$ cat src/rtl/conv_window_sequencer.sv
// Feeds a sliding LEN-deep sample window plus a latched kernel to a dot-product operator
// and forwards each operator result downstream in order, flagging the last one of a frame.
module conv_window_sequencer #(
    parameter int unsigned WIDTH = 16,
    parameter int unsigned LEN   = 8
) (
    input  logic                   clk,
    input  logic                   rst,
    input  logic [LEN*WIDTH-1:0]   cfg_kernel_i,
    input  logic                   cfg_valid_i,
    output logic                   cfg_ready_o,
    input  logic [WIDTH-1:0]       in_data_i,
    input  logic                   in_valid_i,
    input  logic                   in_last_i,
    output logic                   in_ready_o,
    output logic [LEN*WIDTH-1:0]   op_kernel_o,
    output logic [LEN*WIDTH-1:0]   op_data_o,
    output logic                   op_valid_o,
    input  logic                   op_ready_i,
    input  logic [2*WIDTH-1:0]     op_result_i,
    input  logic                   op_out_valid_i,
    output logic                   op_out_ready_o,
    output logic [2*WIDTH-1:0]     out_result_o,
    output logic                   out_valid_o,
    output logic                   out_last_o,
    input  logic                   out_ready_i
);

    localparam int unsigned CW = $clog2(LEN) + 1;

    typedef enum logic [2:0] {StIdle, StFill, StIssue, StWait, StEmit, StSlide} state_e;

    state_e                       state_q;
    logic [LEN-1:0][WIDTH-1:0]    win_q;
    logic [LEN-1:0][WIDTH-1:0]    shift_win;
    logic [LEN-1:0][WIDTH-1:0]    short_win;
    logic [LEN*WIDTH-1:0]         kernel_q;
    logic [CW-1:0]                cnt_q;
    logic [CW-1:0]                cnt_inc;
    logic                         ending_q;
    logic [2*WIDTH-1:0]           result_q;
    logic                         cfg_ready_q;
    logic                         in_ready_q;
    logic                         op_valid_q;
    logic                         op_out_ready_q;
    logic                         out_valid_q;
    logic                         out_last_q;
    int                           gap;

    // A short frame is realigned so its real samples start at element 0, zero padded above.
    always_comb begin
        shift_win = {in_data_i, win_q[LEN-1:1]};
        cnt_inc   = cnt_q + 1'b1;
        gap       = int'(LEN) - int'(cnt_inc);
        short_win = '0;
        for (int i = 0; i < int'(LEN); i++) begin
            if (i + gap < int'(LEN)) begin
                short_win[i] = shift_win[i + gap];
            end
        end
    end

    always_ff @(posedge clk or posedge rst) begin
        if (rst) begin
            state_q        <= StIdle;
            win_q          <= '0;
            kernel_q       <= '0;
            cnt_q          <= '0;
            ending_q       <= 1'b0;
            result_q       <= '0;
            cfg_ready_q    <= 1'b1;
            in_ready_q     <= 1'b0;
            op_valid_q     <= 1'b0;
            op_out_ready_q <= 1'b0;
            out_valid_q    <= 1'b0;
            out_last_q     <= 1'b0;
        end else begin
            unique case (state_q)
                StIdle: begin
                    if (cfg_valid_i && cfg_ready_q) begin
                        kernel_q    <= cfg_kernel_i;
                        win_q       <= '0;
                        cnt_q       <= '0;
                        ending_q    <= 1'b0;
                        cfg_ready_q <= 1'b0;
                        in_ready_q  <= 1'b1;
                        state_q     <= StFill;
                    end
                end
                StFill: begin
                    if (in_valid_i && in_ready_q) begin
                        win_q <= in_last_i ? short_win : shift_win;
                        cnt_q <= cnt_inc;
                        if (in_last_i || cnt_inc == CW'(LEN)) begin
                            ending_q   <= in_last_i;
                            in_ready_q <= 1'b0;
                            op_valid_q <= 1'b1;
                            state_q    <= StIssue;
                        end
                    end
                end
                StIssue: begin
                    if (op_ready_i) begin
                        op_valid_q     <= 1'b0;
                        op_out_ready_q <= 1'b1;
                        state_q        <= StWait;
                    end
                end
                StWait: begin
                    if (op_out_valid_i) begin
                        result_q       <= op_result_i;
                        op_out_ready_q <= 1'b0;
                        out_valid_q    <= 1'b1;
                        out_last_q     <= ending_q;
                        state_q        <= StEmit;
                    end
                end
                StEmit: begin
                    if (out_ready_i) begin
                        out_valid_q <= 1'b0;
                        out_last_q  <= 1'b0;
                        if (ending_q) begin
                            cfg_ready_q <= 1'b1;
                            state_q     <= StIdle;
                        end else begin
                            in_ready_q <= 1'b1;
                            state_q    <= StSlide;
                        end
                    end
                end
                StSlide: begin
                    if (in_valid_i) begin
                        win_q      <= shift_win;
                        ending_q   <= in_last_i;
                        in_ready_q <= 1'b0;
                        op_valid_q <= 1'b1;
                        state_q    <= StIssue;
                    end
                end
                default: state_q <= StIdle;
            endcase
        end
    end

    assign cfg_ready_o    = cfg_ready_q;
    assign in_ready_o     = in_ready_q;
    assign op_kernel_o    = kernel_q;
    assign op_data_o      = win_q;
    assign op_valid_o     = op_valid_q;
    assign op_out_ready_o = op_out_ready_q;
    assign out_result_o   = result_q;
    assign out_valid_o    = out_valid_q;
    assign out_last_o     = out_last_q;

endmodule
$ cat config.mk
export PLATFORM = ihp-sg13g2
export DESIGN_NAME = conv_window_sequencer
export DESIGN_NICKNAME = d
export VERILOG_FILES = /design/src/rtl/conv_window_sequencer.sv
export SDC_FILE = /design/constraint.sdc
export NUM_CORES = 1
export LEC_CHECK = 0
export BUFFER_PORTS_ARGS = -buffer_cell sg13g2_buf_4
export CAP_MARGIN = 20
export CORE_MARGIN = 20
export CORE_UTILIZATION = 45
export DETAILED_ROUTE_END_ITERATION = 7
export HOLD_SLACK_MARGIN = 0.15
export MAX_ROUTING_LAYER = Metal4
export PLACE_DENSITY = 0.74
export SYNTH_ARGS = -nofsm -noshare
export SYNTH_HDL_FRONTEND = slang
export SYNTH_SLANG_ARGS = --single-unit
$ cat constraint.sdc
create_clock -name clk -period 6.1 [get_ports clk]
set_input_delay 0 -clock clk [delete_from_list [all_inputs] [get_ports clk]]
set_output_delay 0 -clock clk [all_outputs]
set_load 0.03 [all_outputs]
$ cat ihp-sg13g2_excerpts/config.mk
# Excerpt of ihp-sg13g2/config.mk
# The design's config.mk overrides what is set with ?=.
export DONT_USE_CELLS += \
sg13g2_lgcp_1 \
sg13g2_sighold \
sg13g2_slgcp_1 \
sg13g2_dfrbp_2
export IO_PLACER_V ?= Metal2
export IO_PLACER_H ?= Metal3
export MIN_ROUTING_LAYER    ?= Metal2
export MAX_ROUTING_LAYER    ?= Metal5
$ cat ihp-sg13g2_excerpts/tech.lef
# Excerpt of ihp-sg13g2/lef/sg13g2_tech.lef
LAYER Metal2
  TYPE ROUTING ;
  DIRECTION VERTICAL ;
  PITCH 0.48 ;
  WIDTH 0.20 ;
END Metal2
LAYER Metal3
  TYPE ROUTING ;
  DIRECTION HORIZONTAL ;
  PITCH 0.42 ;
  WIDTH 0.20 ;
END Metal3
LAYER Metal4
  TYPE ROUTING ;
  DIRECTION VERTICAL ;
  PITCH 0.48 ;
  WIDTH 0.20 ;
END Metal4
LAYER Metal5
  TYPE ROUTING ;
  DIRECTION HORIZONTAL ;
  PITCH 0.42 ;
  WIDTH 0.20 ;
END Metal5
# Excerpt of ihp-sg13g2/lef/sg13g2_stdcell.lef
SITE CoreSite
  CLASS CORE ;
  SIZE 0.48 BY 3.78 ;
END CoreSite
$ cat ihp-sg13g2_excerpts/setRC.tcl
# Excerpt of ihp-sg13g2/setRC.tcl
# kohm/um and pF/um, for estimates until the routed wires are extracted.
set_layer_rc -layer Metal2 -resistance 2.53519E-03 -capacitance 1.69121E-04
set_layer_rc -layer Metal3 -resistance 1.54329E-03 -capacitance 1.82832E-04
set_layer_rc -layer Metal4 -resistance 6.31424E-04 -capacitance 1.66454E-04
set_layer_rc -layer Metal5 -resistance 6.84051E-04 -capacitance 8.57431E-05
set_wire_rc -signal -resistance 2.07259E-03 -capacitance 1.73072E-04
set_wire_rc -clock -resistance 2.48603E-03 -capacitance 1.44812E-04
$ cat ihp-sg13g2_excerpts/cells.lib
/* Excerpt of the cell library that the flow read, with its values unchanged. Cells: for some kinds
   of gate, the type with the most total area after synthesis of the first run. It also covers part
   of the worst setup path after synthesis of the first run. Delay tables are given for some arcs of
   that path. Where several tables fit an arc's edges, the slowest sets its delay; tables that set
   no delay on this path are left out. Further tables are examples, with their first few index
   points only. Other cells, attributes and tables are omitted. */
/* ihp-sg13g2/lib/sg13g2_stdcell_typ_1p20V_25C.lib */
library (sg13g2_stdcell_typ_1p20V_25C) {
  delay_model : table_lookup;
  capacitive_load_unit (1,pf);
  leakage_power_unit : "1pW";
  time_unit : "1ns";
  voltage_unit : "1V";
  input_threshold_pct_fall : 50;
  input_threshold_pct_rise : 50;
  nom_temperature : 25;
  nom_voltage : 1.2;
  output_threshold_pct_fall : 50;
  output_threshold_pct_rise : 50;
  slew_lower_threshold_pct_fall : 20;
  slew_lower_threshold_pct_rise : 20;
  slew_upper_threshold_pct_fall : 80;
  slew_upper_threshold_pct_rise : 80;
  operating_conditions (sg13g2_stdcell_typ_1p20V_25C) {
    process : 1;
    temperature : 25;
    voltage : 1.2;
  }
  lu_table_template (TIMING_DELAY_7x7ds1) {
    variable_1 : input_net_transition;
    variable_2 : total_output_net_capacitance;
  }
  power_lut_template (passive_POWER_7x1ds1) {
    variable_1 : input_transition_time;
  }
  cell (sg13g2_a21o_1) {
    area : 12.7008;
    cell_leakage_power : 158.296;
    pin (X) {
      direction : "output";
      function : "((A1*A2)+B1)";
    }
    pin (A1) {
      direction : "input";
      capacitance : 0.00271758;
      rise_capacitance : 0.00270998;
      fall_capacitance : 0.00272519;
    }
    pin (A2) {
      direction : "input";
      capacitance : 0.00280734;
      rise_capacitance : 0.00285139;
      fall_capacitance : 0.00276328;
    }
    pin (B1) {
      direction : "input";
      capacitance : 0.00263163;
      rise_capacitance : 0.00269596;
      fall_capacitance : 0.00256731;
    }
  }
  cell (sg13g2_a221oi_1) {
    area : 14.5152;
    pin (Y) {
      direction : "output";
      function : "!((A1*A2)+(B1*B2)+C1)";
      timing () {
        related_pin : "A2";
        timing_sense : negative_unate;
        timing_type : combinational;
        when : "(A1 * B1 * !B2 * !C1)";
        cell_rise (TIMING_DELAY_7x7ds1) {
          index_1 ("0.0186, 0.0966, 0.174, 0.3294, 0.6408, 1.263, 2.5074");
          index_2 ("0.001, 0.0234, 0.039, 0.0648, 0.108, 0.18, 0.3");
          values ( \
            "0.118621, 0.318279, 0.455509, 0.682144, 1.06126, 1.69295, 2.74547", \
            "0.148888, 0.349803, 0.48724, 0.714417, 1.09371, 1.72585, 2.77782", \
            "0.16945, 0.373222, 0.510878, 0.738071, 1.11769, 1.74922, 2.80309", \
            "0.200227, 0.415539, 0.554807, 0.782205, 1.16219, 1.79458, 2.84683", \
            "0.241427, 0.486626, 0.633852, 0.867223, 1.24912, 1.88153, 2.93511", \
            "0.2868, 0.592015, 0.759565, 1.01333, 1.41199, 2.05194, 3.10514", \
            "0.339234, 0.742133, 0.949066, 1.24206, 1.68704, 2.36914, 3.44898" \
          );
        }
      }
    }
    pin (A1) {
      direction : "input";
      capacitance : 0.00296655;
      rise_capacitance : 0.00294125;
      fall_capacitance : 0.00299185;
    }
    pin (A2) {
      direction : "input";
      capacitance : 0.00300247;
      rise_capacitance : 0.00305076;
      fall_capacitance : 0.00295419;
    }
    pin (B1) {
      direction : "input";
      capacitance : 0.00292453;
      rise_capacitance : 0.00291621;
      fall_capacitance : 0.00293285;
    }
    pin (B2) {
      direction : "input";
      capacitance : 0.00302059;
      rise_capacitance : 0.00308525;
      fall_capacitance : 0.00295594;
    }
    pin (C1) {
      direction : "input";
      capacitance : 0.0028559;
      rise_capacitance : 0.00293337;
      fall_capacitance : 0.00277843;
    }
  }
  cell (sg13g2_and2_1) {
    area : 9.072;
    cell_leakage_power : 137.61;
    pin (X) {
      direction : "output";
      function : "(A*B)";
    }
    pin (A) {
      direction : "input";
      capacitance : 0.00254256;
      rise_capacitance : 0.00254437;
      fall_capacitance : 0.00254074;
    }
    pin (B) {
      direction : "input";
      capacitance : 0.00253612;
      rise_capacitance : 0.0025895;
      fall_capacitance : 0.00248274;
    }
  }
  cell (sg13g2_buf_8) {
    area : 23.5872;
    pin (X) {
      direction : "output";
      function : "A";
      timing () {
        related_pin : "A";
        timing_sense : positive_unate;
        timing_type : combinational;
        cell_rise (TIMING_DELAY_7x7ds1) {
          index_1 ("0.0186, 0.0966, 0.174, 0.3294, 0.6408, 1.263, 2.5074");
          index_2 ("0.001, 0.1872, 0.312, 0.5184, 0.864, 1.44, 2.4");
          values ( \
            "0.0558704, 0.128711, 0.172578, 0.244419, 0.365035, 0.565099, 0.898737", \
            "0.0936785, 0.167695, 0.211413, 0.283443, 0.403843, 0.604508, 0.938082", \
            "0.118276, 0.194256, 0.23788, 0.309986, 0.430223, 0.630608, 0.964049", \
            "0.153844, 0.234287, 0.277558, 0.348997, 0.468887, 0.668695, 1.00243", \
            "0.202884, 0.292883, 0.335451, 0.406911, 0.526009, 0.725633, 1.05896", \
            "0.269509, 0.377137, 0.419155, 0.489546, 0.608051, 0.806617, 1.13888", \
            "0.359444, 0.487487, 0.536873, 0.606497, 0.725066, 0.923544, 1.25452" \
          );
        }
      }
    }
    pin (A) {
      direction : "input";
      capacitance : 0.00856578;
      rise_capacitance : 0.00870885;
      fall_capacitance : 0.00842272;
    }
  }
  cell (sg13g2_dfrbpq_1) {
    area : 48.9888;
    cell_leakage_power : 510.516;
    pin (Q) {
      direction : "output";
      function : "IQ";
    }
    pin (CLK) {
      direction : "input";
      capacitance : 0.00276968;
      rise_capacitance : 0.00296935;
      fall_capacitance : 0.00253673;
      internal_power () {
        rise_power (passive_POWER_7x1ds1) {
          index_1 ("0.0186, 0.0966");
          values ( \
            "0.0110468, 0.0106605" \
          );
        }
      }
    }
    pin (D) {
      direction : "input";
      capacitance : 0.00141962;
      rise_capacitance : 0.00140953;
      fall_capacitance : 0.00142972;
    }
    pin (RESET_B) {
      direction : "input";
      capacitance : 0.00508666;
      rise_capacitance : 0.00509659;
      fall_capacitance : 0.00507838;
    }
    ff (IQ,IQN) {
      clear : "RESET_B'";
      clocked_on : "CLK";
      next_state : "D";
    }
  }
  cell (sg13g2_mux2_1) {
    area : 18.144;
    cell_leakage_power : 246.339;
    pin (X) {
      direction : "output";
      function : "(!S*A0)+(S*A1)";
    }
    pin (A0) {
      direction : "input";
      capacitance : 0.00278055;
      rise_capacitance : 0.00282301;
      fall_capacitance : 0.00273808;
    }
    pin (A1) {
      direction : "input";
      capacitance : 0.00288461;
      rise_capacitance : 0.0029269;
      fall_capacitance : 0.00284232;
    }
    pin (S) {
      direction : "input";
      capacitance : 0.00505031;
      rise_capacitance : 0.00509659;
      fall_capacitance : 0.00500403;
    }
  }
  cell (sg13g2_nand3_1) {
    area : 9.072;
    cell_leakage_power : 87.1848;
    pin (Y) {
      direction : "output";
      function : "!(A*B*C)";
    }
    pin (A) {
      direction : "input";
      capacitance : 0.00287977;
      rise_capacitance : 0.00291574;
      fall_capacitance : 0.0028438;
    }
    pin (B) {
      direction : "input";
      capacitance : 0.00300949;
      rise_capacitance : 0.00311491;
      fall_capacitance : 0.00290407;
    }
    pin (C) {
      direction : "input";
      capacitance : 0.00297917;
      rise_capacitance : 0.00310025;
      fall_capacitance : 0.00285809;
    }
  }
  cell (sg13g2_o21ai_1) {
    area : 9.072;
    pin (Y) {
      direction : "output";
      function : "!((A1+A2)*B1)";
      timing () {
        related_pin : "A2";
        timing_sense : negative_unate;
        timing_type : combinational;
        cell_fall (TIMING_DELAY_7x7ds1) {
          index_1 ("0.0186, 0.0966, 0.174, 0.3294, 0.6408, 1.263, 2.5074");
          index_2 ("0.001, 0.0234, 0.039, 0.0648, 0.108, 0.18, 0.3");
          values ( \
            "0.0393224, 0.133673, 0.19786, 0.304057, 0.481726, 0.777599, 1.27088", \
            "0.0625656, 0.168741, 0.233757, 0.340186, 0.518086, 0.81456, 1.30742", \
            "0.0752713, 0.197652, 0.26575, 0.373535, 0.551716, 0.848064, 1.34173", \
            "0.0903018, 0.244209, 0.320506, 0.435625, 0.617644, 0.914489, 1.40805", \
            "0.105905, 0.314431, 0.408094, 0.540585, 0.739224, 1.04678, 1.54334", \
            "0.119384, 0.412472, 0.536391, 0.703169, 0.938571, 1.28172, 1.80436", \
            "0.127418, 0.532428, 0.707497, 0.935265, 1.23622, 1.65535, 2.25106" \
          );
        }
      }
    }
    pin (A1) {
      direction : "input";
      capacitance : 0.00337155;
      rise_capacitance : 0.00346418;
      fall_capacitance : 0.00327892;
    }
    pin (A2) {
      direction : "input";
      capacitance : 0.0033406;
      rise_capacitance : 0.00352754;
      fall_capacitance : 0.00315366;
    }
    pin (B1) {
      direction : "input";
      capacitance : 0.00320963;
      rise_capacitance : 0.00329962;
      fall_capacitance : 0.00311964;
    }
  }
}
Yosys cells after proc, flatten, opt, wreduce, memory -nomap -nowiden --
Index checks and enable logic that the tools add are counted.
Operators by class: add/sub/neg operators 9, order comparisons 16, equal/unequal tests 15, mux-type cells 77, reduce and logical (&&, ||, !) cells 22
Operators with widths (count):
- 128-bit 2-to-1 mux | 4
- 16-bit binary-select mux with 3-bit select | 8
- 16-bit 2-to-1 mux | 24
- 128-bit one-hot mux with 3 select lines | 1
- 6-bit by 5-bit < comparator with 1-bit output, second input constant | 14
- 4-bit by 5-bit adder with 6-bit output, first input constant | 4
- 3-bit 2-to-1 mux | 8
- 1-bit 2-to-1 mux | 21
- 2-bit inequality test, second input constant | 9
- 3-bit one-hot mux with 6 select lines | 1
- 7-bit AND reduction | 2
- 3-bit by 5-bit adder with 6-bit output, first input constant | 2
- 5-bit < comparator, second input constant | 2
- 5-bit AND reduction | 2
- 3-bit AND reduction | 3
- 4-bit 2-to-1 mux | 2
- 1-bit one-hot mux with 2 select lines | 4
- 4-bit one-hot mux with 2 select lines | 1
- 4-bit AND reduction | 2
- 2-bit nonzero test | 4
- 2-bit by 5-bit adder with 6-bit output, first input constant | 1
- 3-bit by 2-bit equality test with 1-bit output, second input constant | 2
- 3-bit equality test, second input constant | 2
- 1-bit one-hot mux with 3 select lines | 2
- other kinds (11) | 14
Word-level totals: flip-flop bits (word level) 302, bits of input ports 184, output and inout port bits 294, word-level logic and storage cells 158

Depth between registers and ports, before layout --
Gate-level depths: netlist of the first run.
depth after elaboration 10, gate-level depth with buffers 10, depth with buffers taken out 5

Worst setup path after synthesis of the first run --
Ideal clock, no wire load.
path kind register -> register, start point reg in_ready_q (netlist: in_ready_o), end point reg win_q, in the netlist op_data_o[80], setup time 0.119 ns, arrival time 1.118 ns, required time 5.981 ns, path slack 4.863 ns, stages on the path, launching flop included 8, buffers on the path 3, period minus slack after synthesis 1.237 ns, path through dfrbpq_1 > o21ai_1 > a221oi_1 > buf_4 > buf_8 > buf_8 > mux2_1 > a21o_1
On the way: cells in the longest elaborated chain, start to end 3
RTL lines:
- start: declaration | line 43 | logic in_ready_q;
- start signal: assignment | line 72 | in_ready_q <= 1'b0;
- start signal: assignment | line 86 | in_ready_q <= 1'b1;
- start signal: assignment | line 96 | in_ready_q <= 1'b0;
- 1-bit logical AND | line 91 | if (in_valid_i && in_ready_q) begin
- 2-bit inequality test (no line)
- 4-bit AND reduction (no line)
- end signal: assignment | line 92 | win_q <= in_last_i ? short_win : shift_win;
- end signal: assignment | line 133 | win_q <= shift_win;
- end: declaration | line 34 | logic [LEN-1:0][WIDTH-1:0] win_q;
Every way passes these cells. A chain may end at the register's enable or synchronous reset.

Worst setup path in the final report of the first run --
start point reg state_q[0], end point reg win_q, in the netlist op_data_o[58]
On the way: cells in the longest elaborated chain, start to end 3, elaborated cells on any way between the ends 9, classes of those cells eq/ne: 5; mux: 1; reduce/logical: 3
RTL lines:
- start: declaration | line 33 | state_e state_q;
- start signal: assignment | line 65 | state_q <= StIdle;
- start signal: assignment | line 87 | state_q <= StFill;
- start signal: assignment | line 98 | state_q <= StIssue;
- 3-bit equality test, or another cell as far along | line 78 | unique case (state_q)
- 2-bit inequality test (no line) or 3-bit nonzero test (tied branches)
- 4-bit AND reduction (no line)
Several ways; a longest one is shown, not always the timed one.

The excerpt's cells in the synthesized netlist of the first run --
Instances and area:
- dfrbpq_1 | count 302, total area 14794.6 µm²
- mux2_1 | count 625, total area 11340.0 µm²
- a21o_1 | count 101, total area 1282.8 µm²
- and2_1 | count 98, total area 889.1 µm²
- nand3_1 | count 69, total area 626.0 µm²
- buf_8 | count 22, total area 518.9 µm²
- o21ai_1 | count 15, total area 136.1 µm²
- a221oi_1 | count 2, total area 29.0 µm²
- other types (22) | count 259, total area 2735.4 µm²
- total | count 1493, total area 32351.9 µm²

Slew, load and delay along the worst setup path after synthesis of the first run --
Ideal clock, no wire load.
Launch: path kind register -> register, launch clock arrival 0.0000 ns
Arcs:
- dfrbpq_1 | arc CLK -> Q, transitions rise -> rise, input transition 0.0000 ns, fanout 4, load 0.0396 pF, cell delay 0.2575 ns, output arrival 0.2575 ns
- o21ai_1 | arc A2 -> Y, transitions rise -> fall, input transition 0.1680 ns, fanout 3, load 0.0083 pF, cell delay 0.1138 ns, output arrival 0.3712 ns
- a221oi_1 | arc A2 -> Y, transitions fall -> rise, input transition 0.0753 ns, fanout 1, load 0.0039 pF, cell delay 0.1662 ns, output arrival 0.5374 ns
- buf_4 | arc A -> X, transitions rise -> rise, input transition 0.1200 ns, fanout 7, load 0.0319 pF, cell delay 0.1473 ns, output arrival 0.6848 ns
- buf_8 | arc A -> X, transitions rise -> rise, input transition 0.0520 ns, fanout 10, load 0.0580 pF, cell delay 0.0945 ns, output arrival 0.7793 ns
- buf_8 | arc A -> X, transitions rise -> rise, input transition 0.0432 ns, fanout 10, load 0.0510 pF, cell delay 0.0874 ns, output arrival 0.8667 ns
- mux2_1 | arc S -> X, transitions rise -> fall, input transition 0.0395 ns, fanout 1, load 0.0026 pF, cell delay 0.1522 ns, output arrival 1.0189 ns
- a21o_1 | arc B1 -> X, transitions fall -> fall, input transition 0.0372 ns, fanout 1, load 0.0014 pF, cell delay 0.0991 ns, output arrival 1.1180 ns
At the end point: arrival time 1.1180 ns, required time 5.9811 ns, path slack 4.8631 ns

==> metrics.md, run 1 <==
| Metric | Value |
|---|---|
| Tap cells | `0` |
| CP bufs+invs | `6` |
| Kind of critical path | `reg -> reg` |
| Net count, final | `between 2000 and 2500` |
| CP cell instances | `buf_1 -> nor2b_1 -> a221oi_1 -> buf_1 -> buf_1 -> buf_1 -> buf_1 -> buf_1 -> mux2_1 -> a21o_1` |
| Crit. End Element | `flip-flop` |
| Worst-Skew Late Latency | `0.31 ns` |
| Crit. Startpoint | `state_q[0]$_DFFE_PP0P_` |
| Total track usage | `17.2%` |
| Rows | `70` |
| Initial Utilization | `45.7%` |
| Synthesized area per cell | `21.7 µm²` |
| Reg2reg start | `state_q[0]$_DFFE_PP0P_` |
| Die H | `308 µm` |
| Measured slew at the worst slew-check pin | `0.677 ns` |
| DPL Wire Length | `about 66 mm` |
| DRT Wirelength | `92.5 mm` |
| #FFs+latches synth | `302` |
| Launch point of the worst hold path | `cfg_kernel_i[10]` |
| Period Utilization, post-route | `43.1%` |
| Count of input and output buffers | `477` |
| Worst R2R Setup Slack | `3.47 ns` |
| Initial antenna violation count | `0` |
| Post-synthesis cell area | `32400 µm²` |
| First-pass GRT wire length | `134 mm` |
| Register area share after synthesis | `45.7%` |
| Synth unique cells | `30` |
| Fill count | `3246` |
| CORE AREA | `70900 µm²` |
| Pins over their fanout limit | `0` |
| WHS | `roughly 0.26 ns` |
| F_max | `380 MHz` |
| Most frequent cells in the layout | `mux2_1, buf_4, dfrbpq_1` |
| Worst VDD drop | `0.00411 V` |
| Worst hold stages | `3` |
| Top delay family on crit path | `buffers and inverters` |
| HP Class | `in -> reg` |
| Antenna Nets Post-Route | `0` |
| Pwr dens | `approximately 220 nW/µm²` |
| Vias | `14800` |
| Outcome | `complete, no violations` |
| Min Tclk post-route | `2.63 ns` |
| Synth warn | `1` |
| Crit path DAT | `around 2.8 ns` |
| Antenna Cells | `0` |
| Routed vias/inst | `6.53` |
| DR pass1 iterations | `5` |
| I/O pin total | `478` |
| Worst R2R Path Depth | `10` |
| Commonest non-fill, non-tap cell in the layout | `mux2_1` |
| Slowest cell on crit path | `a221oi_1` |
| Die ar. | `around 95000 µm²` |
| Pwr Total | `9.80 mW` |
| Register clock-pin slew on the reported worst setup and hold paths | `0.03 ns` |
| Setup Buffers After CTS | `0` |
| H-tree depth | `3` |
| DR WL Metal3 | `between 30 and 40 mm` |
| Share of layout cells above drive strength 1 | `23.7%` |
| Top routing layer in use | `Metal4` |
| CTS Buf Count | `47` |
| Maximum number of pins on one net before global-route repair | `9` |
| Synth-to-layout area growth | `35.8%` |
| CTS tree | `built` |
| Worst R2R End | `op_data_o[58]$_DFFE_PP0P_` |
| Worst Setup Start Kind | `flip-flop` |
| Gr ovfl total | `0` |
| Final core occ | `around 62%` |
| TNS Setup | `0 ns` |
| Final Hold Vio Count | `0` |
| Metal4 routed WL | `2.35 mm` |
| Leak Pwr | `2140 nW` |
| Syn_nets | `between 1500 and 2000` |
| Clock sinks | `302` |
| Max_cap viols | `0` |
| Max-slew violations | `0` |
| Fin area | `between 40000 and 50000 µm²` |
| Crit Path Max Fanout | `8` |
| DRT iter0 DRCs | `843` |
| CP endpoint | `op_data_o[58]$_DFFE_PP0P_` |
| Final setup violation count | `0` |
| Crit path largest cell delay | `0.57 ns` |
| Vias in the first global route | `15900` |
| Crit path depth | `10` |
| Max transition margin | `73.0%` |
| WP data required | `6.30 ns` |
| Mapped Cells | `1493` |
| RSZ-0062 raised after global routing | `no` |
| Die X | `308 µm` |
| Most used cell, CP | `buf_1` |
| Worst Skew | `approximately 0.013 ns` |
| Final routed DRC violation total | `0` |
| DP Area | `a little under 40000 µm²` |
| Metal2 wire length | `50.8 mm` |
| Clk buf depth | `3` |
| Routed WL per cell | `40.7 µm` |
| Clock root buffer | `buf_8` |
| Final Wtd Congestion | `0.806` |
## Yosys cell counts
cell	count	area share (%)
a21o_1	101	4.0
a21oi_1	12	0.34
a21oi_2	5	0.22
a221oi_1	2	0.090
a22oi_1	18	0.60
and2_1	98	2.7
and4_1	1	0.045
buf_1	16	0.36
buf_16	4	0.56
buf_2	49	1.4
buf_4	41	1.8
buf_8	22	1.6
dfrbpq_1	302	46
inv_1	9	0.15
inv_2	2	0.045
mux2_1	625	35
nand2_1	11	0.25
nand2b_1	49	1.4
nand2b_2	2	0.090
nand3_1	69	1.9
nand3b_1	1	0.039
nand4_1	3	0.10
nor2_1	7	0.16
nor2_2	2	0.067
nor2b_1	2	0.056
nor3_1	3	0.084
o21ai_1	15	0.42
or2_1	17	0.48
xnor2_1	3	0.13
xor2_1	2	0.090
## power breakdown
part / internal, mW / total (mW) / switching, mW
registers: 3.58 / 3.95 / 0.368
clock network: 1.06 / 1.68 / 0.617
logic: 2.18 / 4.18 / 2.00
total: 6.82 / 9.80 / 2.99
## repair_timing
action                                 4_1_cts  5_1_grt
hold buffers                               186        0
endpoints found under the hold margin      196        0
setup endpoints to repair                    0        0
gates resized for setup                      0        0
## kinds of logic after synthesis
kind of cell              after synthesis  share of synthesized area, %
and+or+nand+nor                       265                          7.42
buffers and inverters                 143                          5.93
AOI/OAI and AO/OA                     153                          5.64
muxes                                 625                          35.1
xor gates and xnor gates                5                         0.224
DFF                                   302                          45.7
## sequential cells by signal, indices dropped and copies added (netlist names)
name / flops
out_valid_o: 1
out_last_o: 1
out_result_o: 32
in_ready_o: 1
cnt_q: 4
cfg_ready_o: 1
op_out_ready_o: 1
op_valid_o: 1
state_q: 3
op_data_o: 128
op_kernel_o: 128
ending_q: 1
## layer usage
| layer | vias up | global-route usage (%) |
|---|---|---|
| Metal1 | 7147 | - |
| Metal2 | 7392 | 31.8 |
| Metal3 | 309 | 18.8 |
| Metal4 | 0 | 0.334 |
| Metal5 | - | - |
## worst min-delay path by stage
stage                                   end
6_report        op_kernel_o[10]$_DFFE_PP0P_
5_1_grt         op_kernel_o[47]$_DFFE_PP0P_
4_1_cts         op_kernel_o[17]$_DFFE_PP0P_
3_5_place_dp    op_kernel_o[17]$_DFFE_PP0P_
3_3_place_gp   op_kernel_o[111]$_DFFE_PP0P_
2_1_floorplan       cfg_ready_o$_DFFE_PP1P_
## per-stage QoR
| stage | instances | setup WS (ns) |
|---|---|---|
| after global routing | 2274 | 3.32 |
| after global placement | 2038 | 3.63 |
| after CTS | 2274 | 3.52 |
| final | 2274 | 3.47 |
| after floorplan | 1493 | 0.799 |
| after detailed placement | 2038 | 3.54 |
## worst register-to-register path, delay by kind of cell, from the launching register on
family	cells	stage delay [ns]
mux	1	0.19
buf+inv	6	1.29
compound gates	2	0.67
flops	1	0.20
simple gates	1	0.16
## final cells by class
cell class,count,area (µm²),area share [%]
Multi-Input combinational cell,1048,15600,35.6
Sequential cell,302,14800,33.7
Timing Repair Buffer,863,11400,26.0
Clock buffer,49,2030,4.61
Inverter,11,63.5,0.145
Clock inverter,1,7.26,0.0165
No activity file was read; power rests on OpenSTA's default activity.
==> run 2: changes to the inputs <==
Settings changed: PLACE_DENSITY 0.74 to 0.77.
Clock period 6.1 ns to 2.3 ns, I/O delays scaled along.
==> run 2 against run 1 <==
Net effect:
- die area did not move
- combinational power grew to 2.7 times the previous value
- worst hold slack worse by 0.017 ns
- highest routed layer unchanged
- critical path type unchanged
- largest power group unchanged
==> metrics.md, run 2 (same netlist as run 1, synthesis figures left out) <==
| Metric | Value |
|---|---|
| Die ar. | `about 95000 µm²` |
| Max_cap viols | `0` |
| Setup Buffers After CTS | `0` |
| DRT iter0 DRCs | `roughly 800` |
| Measured slew at the worst slew-check pin | `0.779 ns` |
| Gr ovfl total | `0` |
| RSZ-0062 raised after global routing | `no` |
| F_max | `512 MHz` |
| Worst Setup Start Kind | `flip-flop` |
| Min Tclk post-route | `just under 2 ns` |
| Final setup violation count | `0` |
| Vias in the first global route | `15900` |
| Period Utilization, post-route | `84.9%` |
| Vias | `15000` |
| Synth-to-layout area growth | `36.9%` |
| Max transition margin | `between 60 and 70%` |
| Commonest non-fill, non-tap cell in the layout | `mux2_1` |
| CORE AREA | `70900 µm²` |
| Kind of critical path | `reg -> reg` |
| Reg area | `between 10000 and 15000 µm²` |
| Fill count | `approximately 3200` |
| Cell Count Post-Placement | `2070` |
| Area of the multi-input gates | `15600 µm²` |
| CTS Buf Count | `47` |
| WHS | `0.246 ns` |
| CTS tree | `built` |
| Worst-Skew Late Latency | `about 0.33 ns` |
| Rows | `70` |
| Initial antenna violation count | `0` |
| I/O pin total | `478` |
| Share of layout cells above drive strength 1 | `24.4%` |
| Final std cells w/o fill | `2306` |
| Routed vias/inst | `~6.5` |
| Initial Utilization | `45.7%` |
| Final Wtd Congestion | `approximately 0.79` |
| HP Class | `in -> reg` |
| Crit Path Max Fanout | `8` |
| H-tree depth | `3` |
| Clock sinks | `around 300` |
| Pwr dens | `592 nW/µm²` |
| Pins over their fanout limit | `0` |
| Leak Pwr | `2130 nW` |
| Net count, final | `2489` |
| Register clock-pin slew on the reported worst setup and hold paths | `around 0.03 ns` |
| Die X | `308 µm` |
| DP Area | `roughly 39000 µm²` |
| Worst R2R Setup Slack | `0.35 ns` |
| First-pass GRT wire length | `133 mm` |
| Maximum number of pins on one net before global-route repair | `9` |
| Total track usage | `17.1%` |
| WP data required | `2.48 ns` |
| Most frequent cells in the layout | `mux2_1, buf_4, dfrbpq_1` |
| DR WL Metal3 | `39.1 mm` |
| DRT Wirelength | `93.0 mm` |
| Clk buf depth | `3` |
| Final Hold Vio Count | `0` |
| CP endpoint | `op_kernel_o[52]$_DFFE_PP0P_` |
| DPL Wire Length | `approximately 66 mm` |
| Count of input and output buffers | `477` |
| Final routed DRC violation total | `0` |
| Crit. End Element | `flip-flop` |
| Reg2reg start | `state_q[1]$_DFFE_PP0P_` |
| Worst R2R End | `op_kernel_o[52]$_DFFE_PP0P_` |
| Tap cells | `0` |
| Metal4 routed WL | `3.90 mm` |
| Clock root buffer | `buf_8` |
| Antenna Cells | `0` |
| Top routing layer in use | `Metal4` |
| Antenna Nets Post-Route | `0` |
| Worst VDD drop | `about 0.0073 V` |
| Crit. Startpoint | `state_q[1]$_DFFE_PP0P_` |
| Max-slew violations | `0` |
| Worst Skew | `0.0192 ns` |
| Metal2 wire length | `50.1 mm` |
| Outcome | `complete, no violations` |
| Fin area | `44300 µm²` |
| Final core occ | `a little over three fifths` |
| Worst R2R Path Depth | `5` |
| DR pass1 iterations | `5` |
| TNS Setup | `0 ns` |
| Crit path DAT | `2.13 ns` |
| Die H | `308 µm` |
| Routed WL per cell | `40.3 µm` |
[run 2: cell types whose count changed in the layout (fill, tap and decap cells not counted)]
cell   before  now
buf_1     200  209
buf_2       0   17
buf_4     477  479
buf_8       9   13
inv_1       9    8
inv_4       0    1
[run 2: worst min path at each step]
stage | start | end | slack [ns] | depth (start not counted)
after floorplan | cfg_valid_i | cfg_ready_o$_DFFE_PP1P_ | 0.11 | 2
after global placement | cfg_valid_i | cfg_ready_o$_DFFE_PP1P_ | 0.19 | 3
after detailed placement | cfg_kernel_i[39] | op_kernel_o[39]$_DFFE_PP0P_ | 0.20 | 2
after CTS | op_result_i[8] | out_result_o[8]$_DFFE_PP0P_ | 0.22 | 3
after global routing | cfg_kernel_i[12] | op_kernel_o[12]$_DFFE_PP0P_ | 0.20 | 3
final | cfg_kernel_i[12] | op_kernel_o[12]$_DFFE_PP0P_ | 0.25 | 3
[run 2: layer usage]
metal	vias to the layer above	global-route usage (%)
Metal4	0	1.16
Metal2	7332	31.2
Metal1	7203	-
Metal5	-	-
Metal3	454	18.5
[run 2: cell type report]
class,instances,share of cell area (%)
clock inverters,1,0.0164
multi-input cells,1048,35.3
repair buffers,895,26.5
flip-flops and latches,302,33.4
clock buffers,49,4.58
inverters,11,0.156
[run 2: per-stage QoR]
stage / setup slack [ns] / power (mW)
floorplan: 0.775 / 17.9
global placement: 0.512 / 21.1
detailed placement: 0.471 / 21.3
CTS: 0.439 / 25.9
global route: 0.182 / 27.1
finish: 0.348 / 26.2
[run 2: worst max-delay path, cell delays in order, from the launching register on]
cell and delay [ns]:
dfrbpq_1 0.22, nor2_1 0.19, nand4_1 0.69, buf_2 0.29, buf_1 0.22, mux2_1 0.21
[run 2: repair_timing]
| action | in CTS | in global routing |
|---|---|---|
| endpoints found under the hold margin | 216 | 0 |
| gates resized for setup | 0 | 0 |
| hold buffers | 186 | 0 |
[run 2: report_power, final]
part / switching (mW) / internal [mW]
Clock: 1.66 / 2.81
Combinational: 5.36 / 5.93
Sequential: 0.987 / 9.50
